### src/rtl/tappy_pkg.sv
// Shared PS/2 definitions: transmitter states, frame bit count and the
// odd-parity helper used by both the transmitter and the receiver.
package tappy_pkg;

    localparam int unsigned PS2_BITS = 8;

    typedef enum logic [2:0] {
        IDLE,
        INHIBIT,
        RTS,
        DATA,
        PRTY,
        STOP,
        ACK
    } tx_state_e;

    function automatic logic odd_parity(input logic [PS2_BITS-1:0] w);
        return ~^w;
    endfunction

endpackage

### src/rtl/tappy_sync.sv
// Two-flop synchronizers for the PS/2 clock and data pads, plus a one-cycle
// strobe marking a synchronized falling edge of the PS/2 clock.
module tappy_sync (
    input  logic sysclk,
    input  logic rst_n,
    input  logic clk_i,
    input  logic dat_i,
    output logic clk_o,
    output logic dat_o,
    output logic fall_c
);

    logic [1:0] clk_q;
    logic [1:0] dat_q;
    logic       clk_prev_q;

    // Reset to the idle (released, high) line level so no false edge appears.
    always_ff @(posedge sysclk or negedge rst_n) begin
        if (!rst_n) begin
            clk_q      <= 2'b11;
            dat_q      <= 2'b11;
            clk_prev_q <= 1'b1;
        end else begin
            clk_q      <= {clk_q[0], clk_i};
            dat_q      <= {dat_q[0], dat_i};
            clk_prev_q <= clk_q[1];
        end
    end

    assign clk_o  = clk_q[1];
    assign dat_o  = dat_q[1];
    assign fall_c = clk_prev_q & ~clk_q[1];

endmodule

### src/rtl/tappy_send.sv
// PS/2 host-to-device transmitter: inhibit, request-to-send, LSB-first data
// with odd parity, stop-bit release and device acknowledge check.
module tappy_send
    import tappy_pkg::*;
#(
    parameter int unsigned INHIBIT_CYCLES = 5000,
    parameter int unsigned TIMEOUT_CYCLES = 750000
) (
    input  logic                sysclk,
    input  logic                rst_n,
    input  logic                clk,
    input  logic                dat,
    input  logic [PS2_BITS-1:0] word,
    input  logic                send,
    output logic                busy,
    output logic                done,
    output logic                error,
    output logic                clk_oe,
    output logic                dat_oe
);

    localparam int unsigned TMR_MAX = (INHIBIT_CYCLES > TIMEOUT_CYCLES) ?
                                      INHIBIT_CYCLES : TIMEOUT_CYCLES;
    localparam int unsigned TMR_W   = $clog2(TMR_MAX + 1);
    localparam int unsigned CNT_W   = $clog2(PS2_BITS + 1);

    logic clk_s;
    logic dat_s;
    logic fall_c;

    tappy_sync u_sync (
        .sysclk (sysclk),
        .rst_n  (rst_n),
        .clk_i  (clk),
        .dat_i  (dat),
        .clk_o  (clk_s),
        .dat_o  (dat_s),
        .fall_c (fall_c)
    );

    tx_state_e           state_q,  state_d;
    logic [PS2_BITS-1:0] word_q,   word_d;
    logic [CNT_W-1:0]    cnt_q,    cnt_d;
    logic [TMR_W-1:0]    tmr_q,    tmr_d;
    logic                busy_q,   busy_d;
    logic                done_q,   done_d;
    logic                error_q,  error_d;
    logic                clk_oe_q, clk_oe_d;
    logic                dat_oe_q, dat_oe_d;
    logic                timeout_c;

    always_ff @(posedge sysclk or negedge rst_n) begin
        if (!rst_n) begin
            state_q  <= IDLE;
            word_q   <= '0;
            cnt_q    <= '0;
            tmr_q    <= '0;
            busy_q   <= 1'b0;
            done_q   <= 1'b0;
            error_q  <= 1'b0;
            clk_oe_q <= 1'b0;
            dat_oe_q <= 1'b0;
        end else begin
            state_q  <= state_d;
            word_q   <= word_d;
            cnt_q    <= cnt_d;
            tmr_q    <= tmr_d;
            busy_q   <= busy_d;
            done_q   <= done_d;
            error_q  <= error_d;
            clk_oe_q <= clk_oe_d;
            dat_oe_q <= dat_oe_d;
        end
    end

    always_comb begin
        state_d   = state_q;
        word_d    = word_q;
        cnt_d     = cnt_q;
        tmr_d     = tmr_q;
        busy_d    = busy_q;
        done_d    = 1'b0;
        error_d   = 1'b0;
        clk_oe_d  = clk_oe_q;
        dat_oe_d  = dat_oe_q;
        timeout_c = (tmr_q == TMR_W'(TIMEOUT_CYCLES - 1));

        unique case (state_q)
            IDLE: begin
                if (send) begin
                    word_d   = word;
                    busy_d   = 1'b1;
                    clk_oe_d = 1'b1;
                    dat_oe_d = 1'b0;
                    tmr_d    = '0;
                    state_d  = INHIBIT;
                end
            end
            INHIBIT: begin
                // Releasing clock and pulling data in one step forms the start bit.
                if (tmr_q == TMR_W'(INHIBIT_CYCLES - 1)) begin
                    clk_oe_d = 1'b0;
                    dat_oe_d = 1'b1;
                    tmr_d    = '0;
                    state_d  = RTS;
                end else begin
                    tmr_d = tmr_q + TMR_W'(1);
                end
            end
            RTS: begin
                if (fall_c) begin
                    dat_oe_d = ~word_q[0];
                    cnt_d    = CNT_W'(1);
                    state_d  = DATA;
                end
            end
            DATA: begin
                if (fall_c) begin
                    if (cnt_q == CNT_W'(PS2_BITS)) begin
                        dat_oe_d = ~odd_parity(word_q);
                        state_d  = PRTY;
                    end else begin
                        dat_oe_d = ~word_q[cnt_q[CNT_W-2:0]];
                        cnt_d    = cnt_q + CNT_W'(1);
                    end
                end
            end
            PRTY: begin
                if (fall_c) begin
                    dat_oe_d = 1'b0;
                    state_d  = STOP;
                end
            end
            STOP: begin
                if (fall_c) begin
                    if (!dat_s) begin
                        state_d = ACK;
                    end else begin
                        error_d = 1'b1;
                        busy_d  = 1'b0;
                        state_d = IDLE;
                    end
                end
            end
            ACK: begin
                if (clk_s && dat_s) begin
                    done_d  = 1'b1;
                    busy_d  = 1'b0;
                    state_d = IDLE;
                end
            end
            default: state_d = IDLE;
        endcase

        // Transfer watchdog; a completion in the same cycle takes priority.
        if (state_q inside {RTS, DATA, PRTY, STOP, ACK}) begin
            tmr_d = tmr_q + TMR_W'(1);
            if (timeout_c && !done_d && !error_d) begin
                error_d  = 1'b1;
                busy_d   = 1'b0;
                clk_oe_d = 1'b0;
                dat_oe_d = 1'b0;
                state_d  = IDLE;
            end
        end
    end

    assign busy   = busy_q;
    assign done   = done_q;
    assign error  = error_q;
    assign clk_oe = clk_oe_q;
    assign dat_oe = dat_oe_q;

endmodule

### config.mk
export PLATFORM = asap7
export DESIGN_NAME = tappy_send
export DESIGN_NICKNAME = d
export VERILOG_FILES = /design/src/rtl/tappy_pkg.sv /design/src/rtl/tappy_sync.sv /design/src/rtl/tappy_send.sv
export SDC_FILE = /design/constraint.sdc
export NUM_CORES = 1
export LEC_CHECK = 0
export ABC_CLOCK_PERIOD_IN_PS = 840
export BUFFER_PORTS_ARGS = -buffer_cell BUFx2_ASAP7_75t_R
export CORE_MARGIN = 3
export CORE_UTILIZATION = 45
export CORNER = TC
export CTS_CLUSTER_SIZE = 30
export DETAILED_ROUTE_END_ITERATION = 16
export PLACE_DENSITY_LB_ADDON = 0.12
export SLEW_MARGIN = 20
export SYNTH_ARGS = -nofsm -noshare
export SYNTH_HDL_FRONTEND = slang
export SYNTH_SLANG_ARGS = --single-unit
### constraint.sdc
# times in ps, capacitances in fF
create_clock -name sysclk -period 840 [get_ports sysclk]
set_clock_uncertainty 10 [all_clocks]
set_input_delay 126 -clock sysclk [delete_from_list [all_inputs] [get_ports sysclk]]
set_output_delay 126 -clock sysclk [all_outputs]
set_load 3 [all_outputs]
==> results.json, run 1 <==
{
  "cts_tree": "built",
  "area_delta_synth_final_pct": 13.09,
  "crit_chain": "AND2x4, AO32x1, OR4x1, OR5x1, XOR2x2, AND2x4",
  "grt.total_usage_pct": 3.402,
  "port_buffers": 17,
  "setup_viol": 0,
  "synthTopCellsByArea": "DFFASRHQNx1 (46%), AND3x1 (4.3%), AND2x2 (4.0%)",
  "crit_slowest_cell": "DFFASRHQNx1",
  "rsz0062_at_grt": "no",
  "vias": 2418,
  "fmax_mhz": 2447,
  "hpwl_um": 478.3,
  "avgViaCountPerCell": 6.414,
  "leakage_nw": 29.62,
  "synth_cell_type_count": 26,
  "grt_max_degree": 46,
  "setup_tns_ps": 0,
  "crit_start": "state_q[1]$_DFF_PN0_",
  "slew_viol_final": 0,
  "dieArea_um2": 226.5,
  "cap_violations": 0,
  "rows": 32,
  "clockBufferDepth": 2,
  "fin_crit_ps": 408.7,
  "synth_warnings": 1,
  "ant_nets": 0,
  "path_class": "flop to flop",
  "final_nets": 325,
  "required_ps": 871,
  "slowest_delay_ps": 115,
  "worstPathMaxFanout": 15,
  "post-route-period-util_pct": 48.65,
  "overflow": 0,
  "worst_ep_arrival_time_ps": 440,
  "outcome": "completed",
  "first_global_vias": 2130,
  "slew_headroom_pct": 35.05,
  "final_cell_area_um2": 41.68,
  "first_pass_iters": 4,
  "gp_congestion": 0.5197,
  "drt_wl_total_um": 641,
  "grt_busiest_layer": "M2",
  "clock_latency_ps": 56,
  "cts_max_level": 2,
  "final_cell_mix": "DFFASRHQNx1 (45), TIEHIx1 (45), INVx1 (25)",
  "cts_made_buffers": 5,
  "power_density_nw_per_um2": 3583,
  "avgRoutedWirePerCell_um": 1.700,
  "cts_hold_buffers": 0,
  "critPathLaunchType": "flop",
  "path_delay_family": "simple AND/OR/NAND/NOR gates",
  "grt_pass1_wl_um": 1033,
  "drcViolationCount": 0,
  "clock-root-buffer": "BUFx2",
  "initial_core_util_pct": 47.30,
  "crit_buf_inv": 0,
  "syn_avg_cell_area_um2": 0.1445,
  "netlist_area_um2": 36.86,
  "dpl_cell_area_um2": 40.98,
  "gr-usage-m2_pct": 7.854,
  "cp-end-kind": "flop",
  "worst_ir_drop_vdd_mv": 0.8197,
  "globalRoutem4Util_pct": 1.035,
  "clkTransAtPathRegs_ps": 43,
  "drtIter0Drc": 45,
  "worst_slew_pin_slew_ps": 207.8,
  "synth_ff_type": "DFFASRHQNx1",
  "m3_usage_pct": 6.358,
  "core_um2": 77.92,
  "cts_sinks": 45,
  "hp-class": "flop to flop",
  "netlist_instances": 255,
  "cts_resized": 0,
  "cpMostUsedCell": "AND2x4",
  "hold_violations": 0,
  "diodes": 0,
  "cts_setup_buffers": 0,
  "die_height_um": 15.05,
  "synth-async-reset-ratio_pct": 100.0,
  "worstHoldStart": "u_sync.clk_q[0]$_DFF_PN1_",
  "yosysTopAreaCell": "DFFASRHQNx1",
  "yosysSeqAreaShare_pct": 46.28,
  "io_pins": 18,
  "synth_top_area_share_pct": 46.28,
  "die_x_um": 15.05,
  "synth-seq-cells": 45,
  "drive_above_1_share_pct": 28.12,
  "crit-reg2reg-launch": "state_q[1]$_DFF_PN0_"
}
==> worst reg2reg max path, stage delays in order, from the launching register on <==
cell and delay, ps:
DFFASRHQNx1 115, AND2x4 43, AO32x1 49, OR4x1 67, OR5x1 55, XOR2x2 37
AND2x4 18
==> stage by stage <==
step	power [W]	setup slack [ps]	util [%]	instances	hold WS (ps)
4_1_cts	0.0001504	435.6	53.50	377	35.48
3_5_place_dp	0.0001191	434.4	52.60	369	37.74
3_3_place_gp	0.0001190	437.4	52.60	369	37.55
2_1_floorplan	0.0001130	465.1	-	299	36.63
5_1_grt	0.0001552	424.3	53.50	377	36.83
6_report	0.0001493	431.3	53.50	377	34.98
==> power breakdown <==
part / switching, W / internal [W] / leakage [nW]
clock: 0.0000210 / 0.0000112 / 0.759
combinational: 0.0000187 / 0.0000306 / 21.7
sequential: 0.0000114 / 0.0000564 / 7.11
total: 0.0000511 / 0.0000982 / 29.6
==> routing by layer <==
metal	routed length, um	vias to the layer above
M7	0	-
M6	2	0
M5	25	2
M4	43	22
M3	308	107
M2	261	1354
M1	-	933
==> synth_stat cells (all sizes together) (10+ instances only) <==
cell type  count
DFFASRHQN     45
INV           25
AND2          19
AND3          18
OR3           17
NAND2         16
NOR2          16
OR4           12
AO21          11
BUF           11
OA21          10
==> layout make-up <==
type	instances	area, um2
multi-input combinational	173	17.76
inverter	25	1.094
fill	446	36.23
sequential	45	17.06
tap	64	1.866
timing repair buffer	17	1.239
tie	45	1.968
clock buffer	6	0.5395
clock inverter	2	0.1604
==> sequential cells by signal, summed over array words and instances, names as in the netlist <==
name               cells
state_q                3
u_sync.dat_q           2
error                  1
clk_oe                 1
done                   1
word_q                 8
u_sync.clk_prev_q      1
dat_oe                 1
busy                   1
u_sync.clk_q           2
cnt_q                  4
tmr_q                 20
==> cell families after synthesis <==
family / Yosys count / synth area share, %
XOR/XNOR: 18 / 7.832
flip-flops: 45 / 46.28
buffers and inverters: 36 / 5.419
AND/OR/NAND/NOR: 114 / 28.56
AO/OA/AOI/OAI: 41 / 11.79
other: 1 / 0.1187
==> final timing paths <==
check / cells after the start / slack, ps / endpoint
max in group asynchronous: 1 / 644 / u_sync.clk_prev_q$_DFF_PN1_
min in group asynchronous: 1 / 92 / done$_DFF_PN0_
min: 1 / 35 / u_sync.clk_q[1]$_DFF_PN1_
min reg2reg: 1 / 35 / u_sync.clk_q[1]$_DFF_PN1_
max: 6 / 431 / tmr_q[19]$_DFFE_PN0P_
max reg2reg: 6 / 431 / tmr_q[19]$_DFFE_PN0P_
Note: power is estimated with default switching activity, not from simulation.
==> run 2, diff against run 1 <==
--- a/config.mk
+++ b/config.mk
@@ -5,7 +5,7 @@
 export SDC_FILE = /design/constraint.sdc
 export NUM_CORES = 1
 export LEC_CHECK = 0
-export ABC_CLOCK_PERIOD_IN_PS = 840
+export ABC_CLOCK_PERIOD_IN_PS = 420
 export BUFFER_PORTS_ARGS = -buffer_cell BUFx2_ASAP7_75t_R
 export CORE_MARGIN = 3
 export CORE_UTILIZATION = 45
==> constraint.sdc (replaced) <==
# times in ps, capacitances in fF
create_clock -name sysclk -period 420 [get_ports sysclk]
set_clock_uncertainty 10 [all_clocks]
set_input_delay 63 -clock sysclk [delete_from_list [all_inputs] [get_ports sysclk]]
set_output_delay 63 -clock sysclk [all_outputs]
set_load 3 [all_outputs]
==> run 2 against run 1 <==
  * Fmax is 7.7% higher
  * Clock power rose by 82%
  * Global-route usage is 0.13 points higher
  * First-iteration DRC count grew 51%
  * Largest cell class unchanged
==> results.json, run 2 (synthesized netlist as in run 1, its figures left out) <==
{
  "outcome": "completed",
  "pwr-share-clk_pct": 19.9,
  "setup_viol": 0,
  "power_density_nw_per_um2": 6973,
  "wl_m2_um": 270,
  "clockBufferDepth": 2,
  "cap_violations": 0,
  "p_int_w": 0.0001919,
  "worst_slew_pin_slew_ps": 148.7,
  "diodes": 0,
  "hold_violations": 0,
  "drt_wl_total_um": 658,
  "hp-class": "input pin to flop",
  "wl_m4_um": 40,
  "final_nets": 332,
  "fmax_mhz": 2636,
  "area_delta_synth_final_pct": 14.44,
  "setup_tns_ps": 0,
  "share_comb_of_total_power_pct": 34.1,
  "worst_ep_arrival_time_ps": 411,
  "route.m3.wl_um": 314,
  "hpwl_um": 512.8,
  "top_regs": "tmr_q x20, word_q x8, cnt_q x4",
  "cp-end-kind": "flop",
  "drive_above_1_share_pct": 29.69,
  "worst_ir_drop_vdd_mv": 1.932,
  "clock_latency_ps": 56,
  "drtIter0Drc": 68,
  "largest_reg_flops": 20,
  "ant_nets": 0,
  "vias": 2460,
  "slew_viol_final": 0,
  "io_pins": 18,
  "clkTransAtPathRegs_ps": 41,
  "final_cell_mix": "DFFASRHQNx1 (45), TIEHIx1 (45), INVx1 (25), BUFx2 (25), AND3x1 (18)",
  "initial_core_util_pct": 47.30,
  "drcViolationCount": 0,
  "gp_congestion": 0.5543,
  "grt_max_degree": 29,
  "first_pass_iters": 3,
  "p_sw_share_pct": 34.76,
  "final_cell_area_um2": 42.18,
  "first_global_vias": 2258,
  "fin_crit_ps": 379.4,
  "pwr-share-seq_pct": 46.0,
  "critPathLaunchType": "flop",
  "p_sw_w": 0.0001022,
  "post-route-period-util_pct": 90.33,
  "worstPathMaxFanout": 8,
  "cts_tree": "built",
  "final_util_pct": 54.14,
  "overflow": 0,
  "cts_made_buffers": 5,
  "cts_sinks": 45,
  "port_buffers": 17,
  "die_height_um": 15.05,
  "core_um2": 77.92,
  "avgRoutedWirePerCell_um": 1.714,
  "required_ps": 452,
  "leakage_nw": 30.44,
  "dpl_cell_area_um2": 41.42,
  "avgViaCountPerCell": 6.406,
  "regMostFlops": "tmr_q",
  "path_class": "flop to flop",
  "highest_layer": "M5",
  "dieArea_um2": 226.5,
  "clock-root-buffer": "BUFx2",
  "die_x_um": 15.05,
  "slew_headroom_pct": 53.52,
  "grt.total_usage_pct": 3.531,
  "grt_pass1_wl_um": 1079,
  "rsz0062_at_grt": "no",
  "rows": 32,
  "cts_max_level": 2
}
==> run 2: layout make-up <==
cell class | count | area, um2
fillers | 439 | 35.74
multi-input cells | 173 | 17.76
flip-flops and latches | 45 | 17.06
tie cells | 45 | 1.968
well taps | 64 | 1.866
repair buffers | 24 | 1.823
inverters | 25 | 1.094
clock buffers | 6 | 0.4374
clock inverters | 2 | 0.1750
==> run 2: power groups by stage <==
| stage | registers [W] | clock network (W) | logic [W] |
|---|---|---|---|
| final | 0.000135 | 0.0000585 | 0.000100 |
| after global routing | 0.000137 | 0.0000628 | 0.000106 |
| after CTS | 0.000135 | 0.0000598 | 0.000101 |
| after detailed placement | 0.000138 | 0 | 0.000101 |
| after global placement | 0.000139 | 0 | 0.000100 |
| after floorplan | 0.000135 | 0 | 0.0000910 |
==> run 2: per-layer routing <==
metal / up-vias / track usage (%)
M7: - / 0
M6: 0 / 0
M4: 18 / 1.052
M2: 1404 / 8.112
M5: 0 / 1.384
M3: 91 / 6.646
M1: 947 / -
==> run 2: metrics by stage <==
step / power (W) / hold WS [ps] / setup slack [ps] / cells
after floorplan: 0.0002260 / 26.33 / 71.64 / 299
after global placement: 0.0002389 / 37.58 / 51.54 / 374
after detailed placement: 0.0002390 / 37.59 / 47.96 / 374
after CTS: 0.0002958 / 4.569 / 41.05 / 384
after global routing: 0.0003060 / 1.741 / 33.67 / 384
final: 0.0002941 / 6.713 / 40.63 / 384
==> run 2: repair_timing <==
item                                    CTS  global route
setup buffers                             0             0
resized for setup                         0             0
hold buffers                              2             0
endpoints found under the setup margin    0             0
endpoints found under the hold margin     2             0
==> run 2: worst max-delay path, stage by stage, from the launching register on <==
cell and delay [ps]:
DFFASRHQNx1 95, AND2x4 36, AO32x1 48, OR4x1 66, OR5x1 55, XOR2x2 36
AND2x4 18
==> run 2: path summary, 6_finish.rpt <==
kind | from | end | slack (ps) | cells after the start
worst max-delay path | state_q[2]$_DFF_PN0_ | tmr_q[19]$_DFFE_PN0P_ | 41 | 6
worst min-delay path | clk | u_sync.clk_q[0]$_DFF_PN1_ | 7 | 2
worst max register to register | state_q[2]$_DFF_PN0_ | tmr_q[19]$_DFFE_PN0P_ | 41 | 6
worst min register to register | u_sync.clk_q[0]$_DFF_PN1_ | u_sync.clk_q[1]$_DFF_PN1_ | 34 | 1
max in group asynchronous | rst_n | word_q[0]$_DFFE_PN0P_ | 295 | 2
min in group asynchronous | rst_n | error$_DFF_PN0_ | 12 | 1
==> run 3, diff against run 2 <==
--- a/config.mk
+++ b/config.mk
@@ -7,8 +7,9 @@
 export LEC_CHECK = 0
 export ABC_CLOCK_PERIOD_IN_PS = 420
 export BUFFER_PORTS_ARGS = -buffer_cell BUFx2_ASAP7_75t_R
+export CORE_ASPECT_RATIO = 1.25
 export CORE_MARGIN = 3
-export CORE_UTILIZATION = 45
+export CORE_UTILIZATION = 36
 export CORNER = TC
 export CTS_CLUSTER_SIZE = 30
 export DETAILED_ROUTE_END_ITERATION = 16
--- a/constraint.sdc
+++ b/constraint.sdc
@@ -3,4 +3,4 @@
 set_clock_uncertainty 10 [all_clocks]
 set_input_delay 63 -clock sysclk [delete_from_list [all_inputs] [get_ports sysclk]]
 set_output_delay 63 -clock sysclk [all_outputs]
-set_load 3 [all_outputs]
+set_load 2 [all_outputs]
==> run 3 against run 2 <==
  * Sequential share of layout area shrank 0.77 points
  * Setup slack gained 5.6 ps
  * Largest power group unchanged
  * Non-clock buffer count grew 1
  * Sequential power is essentially flat
  * Final cell count grew 4.9%
  * Routed wire length grew 5.2%
  * Power grew 5.3%
  * Critical path depth is the same
  * Combinational power is essentially flat
  * Register-to-register slack gained 6 ps
  * Core utilization shrank 11 points
==> results.json, run 3 (synthesized netlist as in run 1, its figures left out) <==
{
  "outcome": "completed",
  "worst_ir_drop_vdd_mv": 2.398,
  "hp-class": "input pin to flop",
  "r2r_setup_slack_ps": 46,
  "grt_max_degree": 31,
  "diodes": 0,
  "core_um2": 99.83,
  "leakage_nw": 30.88,
  "slew_headroom_pct": 51.55,
  "preCtsSetupSlack_ps": 51.84,
  "cts_hold_buffers": 3,
  "slowest_delay_ps": 89,
  "final_cell_mix": "DFFASRHQNx1 (45), TIEHIx1 (45), INVx1 (25)",
  "cts_sinks": 45,
  "rsz0062_at_grt": "no",
  "area_delta_synth_final_pct": 16.65,
  "gp_congestion": 0.5439,
  "drcViolationCount": 0,
  "fmax_mhz": 2675,
  "cts_setup_buffers": 0,
  "worstHoldStart": "clk",
  "initial_core_util_pct": 36.92,
  "grt_pass1_wl_um": 1133,
  "finalNonFillerCells": 403,
  "avgViaCountPerCell": 5.906,
  "first_pass_iters": 3,
  "setup_tns_ps": 0,
  "min_to": "u_sync.clk_q[0]$_DFF_PN1_",
  "hold_path_depth": 2,
  "path_delay_family": "simple AND/OR/NAND/NOR gates",
  "hold_violations": 0,
  "clock-root-buffer": "BUFx4",
  "power_density_nw_per_um2": 7205,
  "cts_made_buffers": 5,
  "setup_viol": 0,
  "largest_reg_flops": 20,
  "crit_chain": "AND2x4, AO32x1, OR4x1, OR5x1, XOR2x2, AND2x4",
  "fin_ws_ps": 46.22,
  "die_height_um": 17.31,
  "clock_latency_ps": 58,
  "cts_tree": "built",
  "reg2reg_depth": 6,
  "crit-reg2reg-launch": "state_q[2]$_DFF_PN0_",
  "required_ps": 451,
  "crit_slowest_cell": "DFFASRHQNx1",
  "critPathLaunchType": "flop",
  "drive_above_1_share_pct": 29.91,
  "dieArea_um2": 260.6,
  "place_inst": 392,
  "first_global_vias": 2362,
  "cts_max_level": 2,
  "regMostFlops": "tmr_q",
  "vias": 2380,
  "clockBufferDepth": 2,
  "overflow": 0,
  "fin_crit_ps": 373.8,
  "io_pins": 18,
  "cap_violations": 0,
  "avgRoutedWirePerCell_um": 1.717,
  "post-route-period-util_pct": 89.00,
  "cts_resized": 0,
  "ant_nets": 0,
  "cp-end-kind": "flop",
  "grt.total_usage_pct": 3.300,
  "final_nets": 333,
  "crit_buf_inv": 0,
  "hpwl_um": 530.9,
  "port_buffers": 17,
  "rows": 41,
  "clkTransAtPathRegs_ps": 26,
  "worst_slew_pin_slew_ps": 155.1,
  "worstPathMaxFanout": 8,
  "top_regs": "tmr_q x20, word_q x8, cnt_q x4",
  "worst_ep_arrival_time_ps": 405,
  "drt_wl_total_um": 692,
  "cpMostUsedCell": "AND2x4",
  "reg2reg_to": "tmr_q[19]$_DFFE_PN0P_",
  "path_class": "flop to flop",
  "drtIter0Drc": 48,
  "slew_viol_final": 0,
  "die_x_um": 15.05
}
run 3: changes by cell type in the layout (fill, tap and decap cells not counted), sizes merged:
cell and delta:
INV -1, BUF +2
run 3: final cells by class:
type                       instances  area, um2
fill                             521      56.83
multi-input combinational        173      17.76
sequential                        45      17.06
tap                               82      2.391
tie                               45      1.968
timing repair buffer              25      1.895
inverter                          25      1.094
clock buffer                       7     0.7582
clock inverter                     1    0.07290
run 3: per-stage QoR:
stage	instance area [um2]	hold WS [ps]	power [W]	utilization (%)
floorplan	38.78	26.33	0.0002257	-
global placement	41.95	36.72	0.0002397	42.02
detailed placement	41.95	37.18	0.0002393	42.02
CTS	43.00	7.294	0.0003141	43.07
global route	43.00	5.044	0.0003235	43.07
finish	43.00	9.784	0.0003098	43.07
run 3: metal layers:
metal  track usage [%]  part of all wire (%)  wire length (um)
M2               6.517                    38               260
M3               6.998                    53               369
M4              0.9574                   3.6                25
M5               1.529                   5.2                36
M6                   0                     0                 0
M7                   0                     0                 0
run 3: report_power, final:
group / internal, W / switching [W]
logic: 0.0000623 / 0.0000379
clock network: 0.0000329 / 0.0000407
registers: 0.000113 / 0.0000225
run 3: worst max-delay path by stage:
stage / start / to / cells after the start
6_report: state_q[2]$_DFF_PN0_ / tmr_q[19]$_DFFE_PN0P_ / 6
3_3_place_gp: state_q[2]$_DFF_PN0_ / tmr_q[19]$_DFFE_PN0P_ / 6
2_1_floorplan: state_q[2]$_DFF_PN0_ / tmr_q[19]$_DFFE_PN0P_ / 9
4_1_cts: state_q[2]$_DFF_PN0_ / tmr_q[19]$_DFFE_PN0P_ / 6
5_1_grt: state_q[2]$_DFF_PN0_ / tmr_q[19]$_DFFE_PN0P_ / 6
3_5_place_dp: state_q[2]$_DFF_PN0_ / tmr_q[19]$_DFFE_PN0P_ / 6
